==> config.mk <==
export PLATFORM = ihp-sg13g2
export DESIGN_NAME = opc7_bus_arbiter
export DESIGN_NICKNAME = d
export VERILOG_FILES = /design/src/rtl/opc7_bus_arbiter.sv
export SDC_FILE = /design/constraint.sdc
export NUM_CORES = 1
export LEC_CHECK = 0
export ABC_AREA = 0
export ABC_CLOCK_PERIOD_IN_PS = 1520
export BUFFER_PORTS_ARGS = -buffer_cell sg13g2_buf_2
export CAP_MARGIN = 20
export CORE_UTILIZATION = 44
export CTS_CLUSTER_SIZE = 4
export DETAILED_ROUTE_END_ITERATION = 8
export PLACE_DENSITY = 0.79
export SLEW_MARGIN = 40
export SYNTH_ARGS = -nofsm -noshare
export SYNTH_HDL_FRONTEND = slang
export SYNTH_SLANG_ARGS = --single-unit
==> constraint.sdc <==
create_clock -name clk -period 1.52 [get_ports clk]
set_input_delay 0.076 -clock clk [delete_from_list [all_inputs] [get_ports clk]]
set_output_delay 0.076 -clock clk [all_outputs]
set_load 0.01 [all_outputs]
==> src/rtl/opc7_bus_arbiter.sv <==
// Shares one memory/IO port between the opc7 CPU and a single DMA requester,
// stalling the CPU via cpu_clken. Define ARB_DMA_FAIR_EN for DMA-favoured ties with a burst cap.
module opc7_bus_arbiter #(
    parameter int WAIT_STATES   = 1,
    parameter int MAX_DMA_BURST = 4
) (
    input  logic        clk,
    input  logic        reset,
    input  logic [19:0] cpu_addr,
    input  logic [31:0] cpu_dout,
    input  logic        cpu_rnw,
    input  logic        cpu_vpa,
    input  logic        cpu_vda,
    input  logic        cpu_vio,
    output logic [31:0] cpu_din,
    output logic        cpu_clken,
    input  logic        dma_req,
    input  logic [19:0] dma_addr,
    input  logic [31:0] dma_wdata,
    input  logic        dma_rnw,
    output logic        dma_ack,
    output logic [31:0] dma_rdata,
    output logic [19:0] bus_addr,
    output logic [31:0] bus_wdata,
    output logic        bus_rnw,
    output logic        mem_ce,
    output logic        io_ce,
    input  logic [31:0] mem_rdata,
    input  logic [31:0] io_rdata
);
    if (WAIT_STATES < 0 || WAIT_STATES > 15) begin : g_bad_ws
        $error("opc7_bus_arbiter: WAIT_STATES must be 0..15");
    end
    if (MAX_DMA_BURST < 0 || MAX_DMA_BURST > 15) begin : g_bad_burst
        $error("opc7_bus_arbiter: MAX_DMA_BURST must be 0..15");
    end

    typedef enum logic [1:0] {IDLE, CPU_ACC, DMA_ACC} state_t;
    localparam logic [3:0] WS = 4'(WAIT_STATES);

    state_t      state_q;
    logic [3:0]  wcnt_q;
    logic [19:0] bus_addr_q;
    logic [31:0] bus_wdata_q;
    logic        bus_rnw_q;
    logic        mem_ce_q;
    logic        io_ce_q;

    logic cpu_req, dma_first, grant_dma, grant_cpu, last;

    assign cpu_req = cpu_vpa | cpu_vda | cpu_vio;

`ifdef ARB_DMA_FAIR_EN
    localparam logic [3:0] MAX_B = 4'(MAX_DMA_BURST);
    logic [3:0] fair_q;
    // DMA takes ties until it has won MAX_B of them back to back against a waiting CPU
    assign dma_first = (fair_q < MAX_B);
`else
    assign dma_first = 1'b0;
`endif

    assign grant_dma = dma_req & (~cpu_req | dma_first);
    assign grant_cpu = cpu_req & ~grant_dma;
    // Reset kills the completion so an aborted access never acks or releases the CPU
    assign last      = ~reset && (state_q != IDLE) && (wcnt_q == 4'd0);

    always_ff @(posedge clk) begin
        if (reset) begin
            state_q     <= IDLE;
            wcnt_q      <= 4'd0;
            bus_addr_q  <= 20'd0;
            bus_wdata_q <= 32'd0;
            bus_rnw_q   <= 1'b1;
            mem_ce_q    <= 1'b0;
            io_ce_q     <= 1'b0;
`ifdef ARB_DMA_FAIR_EN
            fair_q      <= 4'd0;
`endif
        end else begin
            case (state_q)
                IDLE: begin
                    if (grant_cpu) begin
                        state_q     <= CPU_ACC;
                        wcnt_q      <= WS;
                        bus_addr_q  <= cpu_addr;
                        bus_wdata_q <= cpu_dout;
                        bus_rnw_q   <= cpu_rnw;
                        mem_ce_q    <= (cpu_vpa | cpu_vda) & ~cpu_vio;
                        io_ce_q     <= cpu_vio;
                    end else if (grant_dma) begin
                        state_q     <= DMA_ACC;
                        wcnt_q      <= WS;
                        bus_addr_q  <= dma_addr;
                        bus_wdata_q <= dma_wdata;
                        bus_rnw_q   <= dma_rnw;
                        mem_ce_q    <= 1'b1;
                        io_ce_q     <= 1'b0;
                    end
                end
                default: begin
                    if (wcnt_q != 4'd0) begin
                        wcnt_q <= wcnt_q - 4'd1;
                    end else begin
                        state_q   <= IDLE;
                        bus_rnw_q <= 1'b1;
                        mem_ce_q  <= 1'b0;
                        io_ce_q   <= 1'b0;
                    end
                end
            endcase
`ifdef ARB_DMA_FAIR_EN
            if (state_q == IDLE) begin
                if (grant_cpu)
                    fair_q <= 4'd0;
                else if (grant_dma && cpu_req)
                    fair_q <= fair_q + 4'd1;
            end
`endif
        end
    end

    assign bus_addr  = bus_addr_q;
    assign bus_wdata = bus_wdata_q;
    assign bus_rnw   = bus_rnw_q;
    assign mem_ce    = mem_ce_q;
    assign io_ce     = io_ce_q;

    // In IDLE the CPU runs its internal cycle unless it is asking for the bus
    assign cpu_clken = reset | ((state_q == IDLE) ? ~cpu_req : (last && state_q == CPU_ACC));
    assign cpu_din   = (last && state_q == CPU_ACC) ? (io_ce_q ? io_rdata : mem_rdata) : 32'd0;
    assign dma_ack   = last && (state_q == DMA_ACC);
    assign dma_rdata = dma_ack ? mem_rdata : 32'd0;

endmodule

==> results of run 1 <==
## worst max-delay path: stages, from the launching register on
cell and delay, ns:
dfrbpq_2 0.20, nor4_2 0.18, nand2_2 0.09, buf_2 0.09
nor4_2 0.12, buf_8 0.13, buf_16 0.08, and2_1 0.10
buf_2 0.10
## metrics by stage
stage / instance area, um^2 / cells / setup TNS [ns] / utilization (%) / hold WS, ns
finish: 12600 / 1030 / 0 / 83.6 / 0.0233
global route: 12600 / 1030 / -1.22 / 83.6 / 0.00944
CTS: 12500 / 1023 / -0.00115 / 82.9 / 0.00268
detailed placement: 10300 / 883 / 0 / 68.0 / 0.255
global placement: 10300 / 881 / 0 / 67.9 / 0.254
floorplan: 7370 / 554 / 0 / - / 0.182
## where the power goes
| part | total (uW) | internal (uW) | switching, uW |
|---|---|---|---|
| clock network | 1330 | 798 | 530 |
| registers | 2460 | 2380 | 81.2 |
| logic | 1150 | 578 | 576 |
## layer usage
metal,track usage (%),part of all wire (%),vias to the layer above,wire length (um)
Metal1,-,-,2734,-
Metal2,39.4,45,2885,14800
Metal3,22.2,41,518,13400
Metal4,3.44,14,4,4430
Metal5,0,0.046,-,15
## synth_stat cells (3+ instances only)
cell,instances,area (um^2)
a21oi_1,89,807
dfrbpq_1,61,2990
nand2_1,57,414
inv_1,52,283
a221oi_1,51,740
nor2_1,40,290
and2_1,34,308
nor2b_1,33,299
buf_1,28,203
buf_2,14,127
nor3_1,5,45.4
buf_8,4,94.3
nand2b_1,3,27.2
## logic make-up (layout without fill, tap and decap cells)
| group | after synthesis | in the layout |
|---|---|---|
| AOI/OAI and AO/OA | 145 | 145 |
| DFF | 61 | 61 |
| muxes | 4 | 4 |
| and+or+nand+nor | 184 | 184 |
| other | 1 | 61 |
| buffers and inverters | 99 | 575 |
## worst paths after layout
kind / start / endpoint / slack [ns] / cells past startpoint
max reg2reg: state_q[0] / bus_addr[12] / 0.09 / 6
min reg2reg: bus_wdata[3] / bus_wdata[3] / 0.30 / 2
max: wcnt_q[0] / dma_rdata[16] / 0.02 / 8
min: dma_req / state_q[1] / 0.02 / 4
## registers in the layout, indices dropped and copies added, names as in the netlist
signal and count:
bus_wdata 32, bus_addr 20, wcnt_q 4, state_q 2, bus_rnw 1, io_ce 1
mem_ce 1
## layout by cell type, fill, tap and decap left out, drive strengths merged, types with 34 or more instances in the layout
| cell | instances |
|---|---|
| a221oi | 51 |
| buf | 419 |
| dfrbpq | 61 |
| and2 | 34 |
| nand2 | 58 |
| inv | 55 |
| nor2 | 41 |
| dlygate4sd3 | 101 |
| tiehi | 61 |
| a21oi | 89 |
## layout make-up
class                           instances  share of cell area (%)
Multi-Input combinational cell        333                    25.5
Clock inverter                          3                   0.129
Timing Repair Buffer                  503                    41.7
Clock buffer                           17                    3.11
Sequential cell                        61                    23.7
Tie cell                               61                    3.51
Inverter                               52                    2.24
## repair_timing
item | CTS | global route
pin swaps | 5 | 10
endpoints found under the hold margin | 54 | 0
setup buffers | 19 | 13
setup endpoints to repair | 62 | 80
gates resized for setup | 8 | 12
hold buffers | 101 | 0
==> flow_summary.yaml, run 1 <==
status:
  status: "complete, but fails checks"
  violations: "fanout limit"
sta:
  worstMarginPinSlew_ns: 0.261
  timing.final.crit_share_pct: 99.0
  rsz0062_at_grt: "true"
  maxSlewHeadroom_pct: 89.6
  skew_ns: 0.00753
  slew_viol_final: 0
  fanout_violations: 1
  period_needed_ns: 1.50
  fmax_mhz: 665
  finalSetupViolCount: 0
  fin_ws_ns: 0.0155
  hold_viol: 0
routing:
  vias: 6141
  drt-total-wl_um: 32600
  first_iter_violations: 814
  wl_per_cell_um: 31.7
  drc: 0
  vias_per_cell: 5.96
  ant_nets: 0
  drt_first_pass_iters: 5
cts:
  clock_latency_ns: 0.33
  htree_num_levels: 4
  cts.sinks: 61
  cts_buffers: 17
  clk_pin_slew_worst_paths_ns: 0.04
  cts_tree: "done"
  cts_buffer_depth: 2
  root_buffer: "buf_4"
power_and_ir_drop:
  total_power_uw: 4940
  p_leak_uw: 0.301
  ir_drop_mv: 5.31
  power_density_nw_per_um2: 391
place:
  place_ws_ns: 0.108
  place.gp.congestion: 0.616
  port_buffers: 296
  dp_hpwl_um: 19500
setup_path:
  critPathKind: "reg2out"
  startpoint_type: "flip-flop"
  endpoint_kind: "output pin"
  arrival_ns: 1.43
  worstPathRequired_ns: 1.44
  crit_fanout: 7
layout:
  fill_cells: 481
  multi_input_area_um2: 3220
  num_antenna_cells: 0
  synthToLayoutAreaGrowth_pct: 82.1
  drive_gt1_share_pct: 33.9
  final-seq-area_um2: 3000
  nets: 1205
logic_synthesis:
  synth_area_um2: 6930
  postSynthCellCount: 494
  avgSynthCellArea_um2: 14.0
  synth_ff_type: "dfrbpq_1"
  synth.ff_latch_count: 61
  synth-simple-area-share_pct: 22.2
  yosys_warnings: 1
  synth.distinct_cells: 29
  ys_seq_area_share_pct: 43.1
  synth_xor_area_share_pct: 0
  muxShareOfSynthArea_pct: 1.10
  synth_compound_area_share_pct: 23.1
  synth_comb_area_leader: "compound AO/OA/AOI/OAI gates"
grt:
  antenna_found_initial: 0
  grt_pass1_wl_um: 45000
  grt_max_degree: 17
  grt_pass1_vias: 5860
  overflow: 0
  grt.total_usage_pct: 15.7
floorplanning:
  taps: 0
  num_rows: 32
  die_area_um2: 25800
  coreArea_um2: 15100
  die_y_um: 161
  die_w_um: 161
  start_util_pct: 45.9
  ios: 297
job:
  drv_cap: 0
worst_hold_path:
  min_path_type: "in2reg"
Power figures use the tool's default switching activity.
==> inputs of run 2 (changes only) <==
ABC_CLOCK_PERIOD_IN_PS = 1600   (was 1520)
TNS_END_PERCENT = 10   (was unset)
clock period = 1.6 ns   (was 1.52 ns; I/O delays follow)
==> flow_summary.yaml, run 2 (synthesis gave the netlist of run 1 again) <==
status:
  status: "complete, but fails checks"
  violations: "fanout limit"
routing:
  drt-total-wl_um: 29800
  routedLengthmetal2_um: 14300
  wl_per_cell_um: 29.5
  drt_first_pass_iters: 5
  drc: 0
  ant_nets: 0
  vias: 5840
  wl_metal4_um: 2690
  first_iter_violations: 531
  wl_metal3_um: 12800
  vias_per_cell: 5.79
sta:
  fanout_violations: 1
  hold_viol: 0
  maxSlewHeadroom_pct: 87.7
  finalSetupViolCount: 0
  skew_ns: 0.00327
  worstMarginPinSlew_ns: 0.309
  fmax_mhz: 659
  timing.final.crit_share_pct: 94.9
  period_needed_ns: 1.52
  hold_slack_ns: 0.0114
  slew_viol_final: 0
grt:
  grt_max_degree: 17
  grt_pass1_wl_um: 43400
  overflow: 0
  antenna_found_initial: 0
  grt.total_usage_pct: 15.1
  grt_pass1_vias: 5669
place:
  placed_cell_area_um2: 10200
  dp_hpwl_um: 19400
  port_buffers: 296
  place.gp.congestion: 0.600
cts:
  cts_buffer_depth: 2
  clock_latency_ns: 0.33
  clk_pin_slew_worst_paths_ns: 0.03
  htree_num_levels: 4
  cts.sinks: 61
  root_buffer: "buf_4"
  cts_tree: "done"
  cts_buffers: 17
layout:
  drive_gt1_share_pct: 34.8
  final_common_cell: "buf_2"
  largest_reg_flops: 32
  layout_common_cells: "buf_2, dlygate4sd3_1, a21oi_1"
  num_antenna_cells: 0
  nets: 1183
  synthToLayoutAreaGrowth_pct: 78.4
  final_area_um2: 12400
power_and_ir_drop:
  total_power_uw: 4640
  ir_drop_mv: 17.7
  p_leak_uw: 0.304
  power_density_nw_per_um2: 375
setup_path:
  endpoint_kind: "flip-flop"
  arrival_ns: 1.72
  critPathBufInv: 3
  crit_path_top_delay_cell: "dlygate4sd3_1"
  cp_slowest_stage_delay_ns: 0.43
  worstPathCellList: "nor2_2 > nand2b_2 > buf_1 > buf_2 > a21oi_1 > a221oi_1 > dlygate4sd3_1"
  cp_top_family: "buffers and inverters"
  worstPathRequired_ns: 1.81
  critPathKind: "reg2reg"
  crit_fanout: 8
  startpoint_type: "flip-flop"
floorplanning:
  die_w_um: 161
  start_util_pct: 45.9
  ios: 297
  coreArea_um2: 15100
  die_y_um: 161
  taps: 0
  die_area_um2: 25800
  num_rows: 32
job:
  drv_cap: 0
worst_hold_path:
  min_path_type: "in2reg"
run 2: cell types whose count changed in the layout (fill, tap and decap cells not counted), sizes merged:
| cell | change |
|---|---|
| buf | -22 |
run 2: per-stage QoR:
step / utilization, % / setup TNS, ns / std cells / setup WS (ns)
global route: 81.9 / -0.00122 / 1008 / -0.00122
finish: 81.9 / 0 / 1008 / 0.0815
global placement: 67.2 / 0 / 873 / 0.323
floorplan: - / 0 / 554 / 0.464
detailed placement: 67.3 / 0 / 875 / 0.240
CTS: 80.9 / 0 / 997 / 0.00663
run 2: layer usage:
layer | part of all wire [%] | vias up | track usage (%)
Metal5 | 0.15 | - | 0.0684
Metal4 | 9.0 | 9 | 1.99
Metal3 | 43 | 414 | 22.2
Metal2 | 48 | 2727 | 38.4
Metal1 | - | 2690 | -
run 2: power by group:
part           switching (uW)  total [uW]  internal, uW
Sequential               74.8        2330          2260
Combinational             519        1100           576
Clock                     451        1210           757
Total                    1050        4640          3590
run 2: area by class of cell:
type	count	area, um^2
Multi-Input combinational cell	333	3220
Fill cell	529	2730
Clock buffer	17	392
Tie cell	61	443
Inverter	52	283
Sequential cell	61	2990
Timing Repair Buffer	481	5010
Clock inverter	3	16.3
run 2: repair_timing:
action | CTS | global route
resized for setup | 4 | 22
hold buffers | 100 | 1
setup endpoints to repair | 43 | 95
pin swaps | 2 | 6
setup buffers | 2 | 10
hold endpoints to repair | 54 | 1
cloned | 0 | 0
run 2: worst paths after layout:
| check | startpoint | to | slack (ns) | depth (start not counted) |
|---|---|---|---|---|
| worst max-delay path | state_q[1] | bus_wdata[29] | 0.08 | 7 |
| worst min-delay path | dma_wdata[15] | bus_wdata[15] | 0.01 | 3 |
| worst max register to register | state_q[1] | bus_wdata[29] | 0.08 | 7 |
| worst min register to register | mem_ce | mem_ce | 0.31 | 2 |
run 2: tightest hold or removal path, cell delays in order:
cell	delay [ns]
buf_2	0.06
a21oi_1	0.07
a221oi_1	0.08
